**config.mk**
```make
export PLATFORM = asap7
export DESIGN_NAME = spi_slave_if
export DESIGN_NICKNAME = d
export VERILOG_FILES = /design/src/rtl/spi_pkg.sv /design/src/rtl/spi_tx_shifter.sv /design/src/rtl/spi_slave_if.sv
export SDC_FILE = /design/constraint.sdc
export NUM_CORES = 1
export LEC_CHECK = 0
export ABC_AREA = 1
export BUFFER_PORTS_ARGS = -buffer_cell BUFx2_ASAP7_75t_R
export CAP_MARGIN = 5
export CORE_AREA = 1 1 10.8 11
export CORNER = TC
export CTS_BUF_LIST = BUFx8_ASAP7_75t_R
export CTS_CLUSTER_SIZE = 16
export DETAILED_ROUTE_END_ITERATION = 16
export DIE_AREA = 0 0 11.8 12
export PLACE_DENSITY_LB_ADDON = 0.25
export REMOVE_ABC_BUFFERS = 1
export SETUP_SLACK_MARGIN = 15.0
export SYNTH_ARGS = -nofsm -noshare
export SYNTH_HDL_FRONTEND = slang
export SYNTH_HIERARCHICAL = 1
export SYNTH_MINIMUM_KEEP_SIZE = 0
export SYNTH_SLANG_ARGS = --single-unit
export TNS_END_PERCENT = 5
```
**constraint.sdc**
```tcl
# times in ps, capacitances in fF
create_clock -name clk -period 315 [get_ports clk]
set_input_delay 63 -clock clk [delete_from_list [all_inputs] [get_ports clk]]
set_output_delay 63 -clock clk [all_outputs]
set_load 1 [all_outputs]
```
**src/rtl/spi_pkg.sv**
```systemverilog
// Shared types and constants for the SPI slave front end of the single-port RAM.
package spi_pkg;

    localparam int DEF_FRAME_W = 10;
    localparam int DEF_DATA_W  = 8;

    typedef enum logic [2:0] {
        IDLE,
        CHK_CMD,
        WRITE,
        READ_ADD,
        READ_DATA
    } state_e;

    localparam logic [1:0] CMD_WR_ADDR = 2'b00;
    localparam logic [1:0] CMD_WR_DATA = 2'b01;
    localparam logic [1:0] CMD_RD_ADDR = 2'b10;
    localparam logic [1:0] CMD_RD_DATA = 2'b11;

endpackage

```
**src/rtl/spi_tx_shifter.sv**
```systemverilog
// Parallel-load, MSB-first serialiser for read data; miso is registered and
// idles low once the last bit has been held for a cycle.
module spi_tx_shifter #(
    parameter int DATA_W = 8
) (
    input  logic              clk,
    input  logic              rst,
    input  logic              clr,
    input  logic              load,
    input  logic [DATA_W-1:0] din,
    output logic              miso,
    output logic              busy
);

    localparam int CW = $clog2(DATA_W);

    logic [DATA_W-1:0] sreg;
    logic [CW-1:0]     cnt;

    // cnt holds the number of bits still to be presented after the current one
    always_ff @(posedge clk) begin
        if (rst || clr) begin
            sreg <= '0;
            cnt  <= '0;
            miso <= 1'b0;
            busy <= 1'b0;
        end else if (load) begin
            miso <= din[DATA_W-1];
            sreg <= {din[DATA_W-2:0], 1'b0};
            cnt  <= CW'(DATA_W - 1);
            busy <= 1'b1;
        end else if (busy) begin
            if (cnt == '0) begin
                miso <= 1'b0;
                busy <= 1'b0;
            end else begin
                miso <= sreg[DATA_W-1];
                sreg <= {sreg[DATA_W-2:0], 1'b0};
                cnt  <= cnt - 1'b1;
            end
        end
    end

endmodule

```
**src/rtl/spi_slave_if.sv**
```systemverilog
// SPI mode-0 slave: deserialises command frames toward the RAM and, for
// read-data frames, returns one RAM byte on miso.
module spi_slave_if
    import spi_pkg::*;
#(
    parameter int FRAME_W = DEF_FRAME_W,
    parameter int DATA_W  = DEF_DATA_W
) (
    input  logic               clk,
    input  logic               rst,
    input  logic               ss_n,
    input  logic               mosi,
    output logic               miso,
    output logic [FRAME_W-1:0] rx_data,
    output logic               rx_valid,
    input  logic [DATA_W-1:0]  tx_data,
    input  logic               tx_valid
);

    localparam int CNT_W = $clog2(FRAME_W + 1);
    localparam logic [CNT_W-1:0] CNT_LAST = CNT_W'(FRAME_W - 1);
    localparam logic [CNT_W-1:0] CNT_FULL = CNT_W'(FRAME_W);

    state_e             state, state_nx;
    logic [FRAME_W-2:0] shift_reg;
    logic [CNT_W-1:0]   bit_cnt;
    logic               rd_addr_received;
    logic               tx_started;
    logic               tx_busy;
    logic               frame_done;
    logic               tx_load;

    assign frame_done = (bit_cnt == CNT_FULL);
    // Load window opens the cycle after the rx_valid pulse and closes after one load
    assign tx_load = !ss_n && (state == READ_DATA) && frame_done && !rx_valid
                     && !tx_started && !tx_busy && tx_valid;

    always_ff @(posedge clk) begin
        if (rst) state <= IDLE;
        else     state <= state_nx;
    end

    always_comb begin
        state_nx = state;
        if (ss_n) begin
            state_nx = IDLE;
        end else begin
            case (state)
                IDLE:    state_nx = CHK_CMD;
                CHK_CMD: state_nx = !mosi ? WRITE : (rd_addr_received ? READ_DATA : READ_ADD);
                default: state_nx = state;
            endcase
        end
    end

    always_ff @(posedge clk) begin
        if (rst) begin
            shift_reg        <= '0;
            bit_cnt          <= '0;
            rx_data          <= '0;
            rx_valid         <= 1'b0;
            rd_addr_received <= 1'b0;
            tx_started       <= 1'b0;
        end else begin
            rx_valid <= 1'b0;
            if (ss_n) begin
                bit_cnt    <= '0;
                tx_started <= 1'b0;
            end else begin
                case (state)
                    CHK_CMD: begin
                        shift_reg  <= {shift_reg[FRAME_W-3:0], mosi};
                        bit_cnt    <= CNT_W'(1);
                        tx_started <= 1'b0;
                    end
                    WRITE, READ_ADD, READ_DATA: begin
                        if (!frame_done) begin
                            shift_reg <= {shift_reg[FRAME_W-3:0], mosi};
                            bit_cnt   <= bit_cnt + 1'b1;
                            if (bit_cnt == CNT_LAST) begin
                                rx_data  <= {shift_reg, mosi};
                                rx_valid <= 1'b1;
                                if (state == READ_ADD)  rd_addr_received <= 1'b1;
                                if (state == READ_DATA) rd_addr_received <= 1'b0;
                            end
                        end
                        if (tx_load) tx_started <= 1'b1;
                    end
                    default: ;
                endcase
            end
        end
    end

    spi_tx_shifter #(.DATA_W(DATA_W)) u_tx (
        .clk  (clk),
        .rst  (rst),
        .clr  (ss_n),
        .load (tx_load),
        .din  (tx_data),
        .miso (miso),
        .busy (tx_busy)
    );

endmodule

```
==> impl_results.md, run 1 <==
- Outcome: finished, final reports clean
- DRC viols: 0
- Critical path class: flop to flop
- Buffers on Ports: 24
- Seq cells post-synth: 41
- Die width: 11.8 um
- Slew @ Worst Pin: 124 ps
- Mapped Area: 32.5 sq um
- Fmax: between 3 and 4 GHz
- Worst Skew: 2.91 ps
- CP Launch Type: flop
- NetSw: ~0.07 mW
- Final slew viol count: 0
- Simple-gate share of the synthesized area: between 20% and 30%
- Final Hold Vio Count: 0
- Slew margin rel.: about three fifths
- Row count: 36
- Yosys cell types: 26
- Synthesized-area fraction occupied by adder cells: 0%
- Share of layout cells above drive strength 1: around 26%
- Synth Area per Inst: between 0.1 and 0.15 sq um
- Worst-case clock buffer depth: 2
- Final Critical Period: 280 ps
- Synth Warn #: 33
- Switching part of the total: around a quarter
- Main combinational cell family by area after synthesis: compound AO/OA/AOI/OAI gates
- Critical Path RT: 358 ps
- Global-route wire length before repair: ~900 um
- Diode count: 0
- Worst hold path class: input pin to flop
- Wirelength per Cell: 1.41 um
- Clock share of power: 38.8%
- Sequential cell fraction of total power: 53.3%
- Pint: 0.221 mW
- Nets@finish: 303
- Total track usage: 4.73%
- Num ports: 25
- Critical path peak fanout: 15
- Crit path DAT: around 320 ps
- Clock Pin Slew Worst Setup and Hold Paths: 17 ps
- Hpwl dp: 387 um
- Comb pwr share: 7.9%
- Root Buffer: BUFx8
- CTS buffer count: 5
- Die height: about 12 um
- Vias per cell: between 5 and 6
- CTS Sinks: 41
- First drt pass iteration count: 2
- Clock latency on the worst-skew pair: 49 ps
- Post CTS Setup Buffer Count: 0
- Max reg flops: 10
- Compound-Gate Fraction of Synth Area: 28.6%
- Routed WL: 513 um
- Initial cell density of the core: 34.2%
- Crit share post-route: 88.8%
- Vias in the first global route: ~2,000
- CTS tree: done
- CP Capture Type: flop
- Cells after Synth: 258
- Hold slack: 31.2 ps
- Final setup fails: 0
- Static Leakage: 34.1 nW
- Largest net degree at the start of global routing: 25
- Via count: around 2,000
- Core area: between 90 and 100 sq um
- Placed Instance Area: 36.3 sq um
- Gp weighted congestion: between 0.5 and 0.6
- DR iter-0 viols: 50
- Area grow syn2layout: 15.1%
- Final Instance Area: 37.4 sq um
- Peak VDD IR: 1.91 mV
- Xor/xnor share of the synthesized area: 0%
- RSZ-0062 raised after global routing: no
- Die area: between 100 and 150 sq um
- MaxCap Viol Count: 0
- H-tree lvl count: 2
- Seq/Total Area, Yosys: between 30% and 40%
- Final ANT Viol Nets: 0
- Gr ovfl total: 0
- Pwr/cell area: 7830 nW/um^2
[layout make-up]
cell class	instances	area [sq um]
Multi-Input combinational cell	158	17.1
Timing Repair Buffer	37	2.95
Tap cell	72	2.10
Fill cell	516	57.6
Clock buffer	5	0.875
Clock inverter	3	0.219
Inverter	47	2.23
Sequential cell	41	12.0
[path summary, 6_finish.rpt]
kind,cells past startpoint,slack (ps),end,start
setup reg to reg,10,35,u_tx/sreg[1]$_SDFFE_PP0P_,bit_cnt[2]$_SDFFE_PP0P_
setup / recovery,10,35,u_tx/sreg[1]$_SDFFE_PP0P_,bit_cnt[2]$_SDFFE_PP0P_
hold / removal,2,31,rx_data[0]$_SDFFE_PP0P_,rst
hold reg to reg,2,66,rx_data[6]$_SDFFE_PP0P_,rx_data[6]$_SDFFE_PP0P_
[cell usage in the layout (no fill, tap or decap), drive strengths merged]
cell type / synthesis / final
INV: 47 / 50
NOR2: 15 / 15
AND5: 1 / 1
OR3: 1 / 1
OR2: 1 / 1
AND4: 1 / 1
DFFHQN: 41 / 41
BUF: 12 / 42
AO21: 20 / 20
AND2: 5 / 5
AOI21: 37 / 37
OA21: 10 / 10
OR4: 1 / 1
NAND2: 24 / 24
AND3: 7 / 7
NAND3: 16 / 16
OAI21: 19 / 19
[layer usage]
metal	global-route usage, %	routed length [um]
M2	11.6	233
M3	8.70	236
M4	1.80	32
M5	1.17	10
M6	0	0
M7	0	0
[repair_timing]
item / in CTS / in global routing
hold buffers: 0 / 0
endpoints found under the setup margin: 0 / 3
resized for setup: 0 / 1
[Yosys cell counts]
| master | n | area share, % |
|---|---|---|
| OA21x2 | 10 | 3.1 |
| NOR2x1 | 13 | 3.5 |
| AND3x1 | 6 | 1.6 |
| AO21x1 | 20 | 5.4 |
| INVx1 | 37 | 5.0 |
| AOI21x1 | 37 | 13 |
| NAND3x1 | 16 | 7.9 |
| NAND2x2 | 1 | 0.45 |
| BUFx2 | 6 | 1.3 |
| AND4x1 | 1 | 0.31 |
| OAI21x1 | 19 | 6.8 |
| NOR2x2 | 2 | 0.90 |
| INVx2 | 9 | 1.6 |
| AND3x2 | 1 | 0.31 |
| BUFx3 | 3 | 0.81 |
| INVx4 | 1 | 0.27 |
| AND2x2 | 4 | 1.1 |
| AND2x4 | 1 | 0.45 |
| NAND2x1 | 23 | 6.2 |
| OR3x1 | 1 | 0.27 |
| DFFHQNx1 | 41 | 37 |
| OR4x1 | 1 | 0.31 |
| BUFx12f | 1 | 0.81 |
| AND5x1 | 1 | 0.36 |
| OR2x2 | 1 | 0.27 |
| BUFx6f | 2 | 0.90 |
[power groups by stage]
stage | Clock, mW | Sequential [mW] | Combinational [mW]
final | 0.114 | 0.156 | 0.0231
after detailed placement | 0 | 0.162 | 0.0233
after global routing | 0.121 | 0.156 | 0.0244
after global placement | 0 | 0.162 | 0.0234
after floorplan | 0 | 0.162 | 0.0124
after CTS | 0.116 | 0.156 | 0.0233
[kinds of logic (layout without fill, tap and decap cells)]
logic type,count (synthesis),after routing
AND/OR/NAND/NOR,72,72
flip-flops,41,41
AO/OA/AOI/OAI,86,86
buffers and inverters,59,92
[critical path, stage by stage (launching register included)]
cell and delay (ps):
DFFHQNx1 59, INVx2 15, NOR2x1 22, NAND2x2 15, INVx1 17, AND4x2 51, BUFx6f 32, OR2x2 24
INVx2 9, NAND2x1 13, AOI21x1 12
[stage by stage]
step                setup WS (ps)  setup TNS, ps  instances  utilization, %  power [mW]
floorplan                   -19.2          -84.6        246               -       0.174
global placement             28.4              0        355            38.2       0.185
detailed placement           23.0              0        355            38.2       0.185
CTS                          24.1              0        363            39.4       0.296
global route                 22.9              0        363            39.4       0.301
finish                       35.3              0        363            39.4       0.293
(Power assumes the default switching activity.)
==> inputs of run 2 (changes only) <==
--- a/config.mk
+++ b/config.mk
@@ -8,12 +8,12 @@
 export ABC_AREA = 1
 export BUFFER_PORTS_ARGS = -buffer_cell BUFx2_ASAP7_75t_R
 export CAP_MARGIN = 5
-export CORE_AREA = 1 1 10.8 11
+export CORE_AREA = 1 1 8.4 14.1
 export CORNER = TC
 export CTS_BUF_LIST = BUFx8_ASAP7_75t_R
 export CTS_CLUSTER_SIZE = 16
 export DETAILED_ROUTE_END_ITERATION = 16
-export DIE_AREA = 0 0 11.8 12
+export DIE_AREA = 0 0 9.4 15.1
 export PLACE_DENSITY_LB_ADDON = 0.25
 export REMOVE_ABC_BUFFERS = 1
 export SETUP_SLACK_MARGIN = 15.0
==> run 2 against run 1 <==
  * Sequential share of layout area fell by 0.68 points
  * Critical path depth unchanged
  * Power up 3.5%
  * Combinational power about the same
  * Clock skew is 0.83 ps lower
  * Maximum frequency increased by 2.0%
  * Critical path type unchanged
  * Largest cell class unchanged
==> impl_results.md, run 2 (synthesis gave the netlist of run 1 again) <==
- Outcome: finished, final reports clean (unchanged)
- Critical Path RT: 350 ps (was 358 ps)
- Routed WL: 553 um (was 513 um)
- Storage cell area: 12.0 sq um (unchanged)
- Worst-case clock buffer depth: 2 (unchanged)
- Post CTS Setup Buffer Count: 0 (unchanged)
- Die width: 9.40 um (was 11.8 um)
- DR iter-0 viols: 20 (was 50)
- Nets@finish: 303 (unchanged)
- Global-route wire length before repair: 945 um (was 891 um)
- Clock Pin Slew Worst Setup and Hold Paths: 17 ps (about the same)
- Fin cells: 387 (was 363)
- Core area: 95.2 sq um (was 95.0 sq um)
- Commonest non-fill, non-tap cells in the layout: DFFHQNx1 (41), INVx1 (37), AOI21x1 (37) (was DFFHQNx1 (41), INVx1 (38), AOI21x1 (37))
- Final setup fails: 0 (unchanged)
- Total Power: 0.303 mW (was 0.293 mW)
- Final Instance Area: 38.2 sq um (was 37.4 sq um)
- CP Capture Type: flop (unchanged)
- Max reg flops: 10 (unchanged)
- Worst path top cell family by delay: simple AND/OR/NAND/NOR gates (unchanged)
- Placed Instance Area: 37.0 sq um (was 36.3 sq um)
- Die area: 142 sq um (about the same)
- Crit path DAT: 309 ps (was 322 ps)
- WL M2: 213 um (was 233 um)
- Largest net degree at the start of global routing: 23 (was 25)
- Total track usage: 5.23% (was 4.73%)
- Multi-input gate area: 17.1 sq um (unchanged)
- Post_cts resized: 0 (unchanged)
- Final ANT Viol Nets: 0 (unchanged)
- Cell mode on critical path: OAI21x1 (was INVx2)
- Share of layout cells above drive strength 1: 26.1% (was 25.8%)
- Gp weighted congestion: 0.529 (was 0.516)
- Setup slack, reg-to-reg: 41 ps (was 35 ps)
- Commonest non-fill, non-tap cell in the layout: DFFHQNx1 (unchanged)
- Area grow syn2layout: 17.6% (was 15.1%)
- MaxCap Viol Count: 0 (unchanged)
- CTS tree: done (unchanged)
- CP Buf/Inv Count: 3 (was 4)
- Die height: 15.1 um (was 12 um)
- Vias per cell: 5.42 (was 5.59)
- First drt pass iteration count: 2 (unchanged)
- Placed Cells: 379 (was 355)
- Hold slack: 37.4 ps (was 31.2 ps)
- Critical path peak fanout: 8 (was 15)
- RSZ-0062 raised after global routing: no (unchanged)
- CP peak stage delay: 58 ps (was 59 ps)
- Clock latency on the worst-skew pair: 48 ps (was 49 ps)
- Peak VDD IR: 2.19 mV (was 1.91 mV)
- Vias in the first global route: 2,063 (was 1,999)
- Final Hold Vio Count: 0 (unchanged)
- Buffers on Ports: 24 (unchanged)
- Gr ovfl total: 0 (unchanged)
- Slew margin rel.: 61.5% (was 61.3%)
- Num ports: 25 (unchanged)
- Wirelength per Cell: 1.43 um (was 1.41 um)
- CTS buffer count: 5 (unchanged)
- Worst Skew: 2.08 ps (was 2.91 ps)
- TNS Setup: 0 ps (unchanged)
- Finished Core Util: 40.2% (was 39.4%)
- Filler Cells Inserted: 517 (was 516)
- Initial cell density of the core: 34.2% (about the same)
- Slew @ Worst Pin: 123 ps (was 124 ps)
- Hold_buf cts: 0 (unchanged)
- CP Cell Sequence: INVx2 -> NOR2x1 -> NAND2x2 -> INVx1 -> AND4x2 -> BUFx6f -> NAND2x1 -> OAI21x1 -> OAI21x1 -> AOI21x1 (was INVx2 -> NOR2x1 -> NAND2x2 -> INVx1 -> AND4x2 -> BUFx6f -> OR2x2 -> INVx2 -> NAND2x1 -> AOI21x1)
- Fmax: 3.65 GHz (was 3.57 GHz)
- Static Leakage: 34.3 nW (was 34.1 nW)
- Hpwl dp: 424 um (was 387 um)
- M4 wire length: 27 um (was 32 um)
- Final slew viol count: 0 (unchanged)
- Critical path class: flop to flop (unchanged)
- H-tree lvl count: 2 (unchanged)
- CP Launch Type: flop (unchanged)
- Via count: 2,098 (was 2,030)
- Pwr/cell area: 7920 nW/um^2 (was 7830 nW/um^2)
- Worst path slowest cell: DFFHQNx1 (unchanged)
- Root Buffer: BUFx8 (unchanged)
- Diode count: 0 (unchanged)
- Row count: 48 (was 36)
- Crit share post-route: 87.0% (was 88.8%)
- Final Critical Period: 274 ps (was 280 ps)
- DRC viols: 0 (unchanged)
- Pre-CTS setup slack: 24.3 ps (was 23.0 ps)
- Setup ws final: 40.8 ps (was 35.3 ps)
- Worst hold path class: input pin to flop (unchanged)
- M3 wire length: 294 um (was 236 um)
- CTS Sinks: 41 (unchanged)
[run 2: worst reg2reg max path, delay by kind of cell, from the launching register on]
family	cells	stage delay, ps
AO/OA/AOI/OAI	3	38
buffers and inverters	3	61
flip-flops	1	58
AND/OR/NAND/NOR	4	105
[run 2: power breakdown]
group          switching, mW  internal, mW
Clock                 0.0561        0.0675
Combinational         0.0160       0.00710
Sequential          0.000664         0.155
[run 2: routing by layer]
layer	up-vias	part of all wire [%]	GRT usage (%)
M7	-	0	0
M6	0	0	0
M5	0	3.1	2.23
M4	13	4.9	1.71
M3	52	53	11.4
M2	1138	39	9.89
M1	895	-	-
[run 2: layout make-up]
| cell class | count | area share (%) |
|---|---|---|
| repair buffers | 37 | 7.70 |
| inverters | 47 | 5.84 |
| clock buffers | 6 | 2.75 |
| multi-input cells | 158 | 44.7 |
| clock inverters | 2 | 0.420 |
| well taps | 96 | 7.32 |
| flip-flops and latches | 41 | 31.3 |
[run 2: worst paths after layout]
kind	start	endpoint	cells past startpoint
worst max register to register	bit_cnt[2]$_SDFFE_PP0P_	u_tx/sreg[7]$_SDFFE_PP0P_	10
worst max-delay path	bit_cnt[2]$_SDFFE_PP0P_	u_tx/sreg[7]$_SDFFE_PP0P_	10
worst min register to register	rx_data[2]$_SDFFE_PP0P_	rx_data[2]$_SDFFE_PP0P_	2
worst min-delay path	tx_data[0]	u_tx/sreg[1]$_SDFFE_PP0P_	3
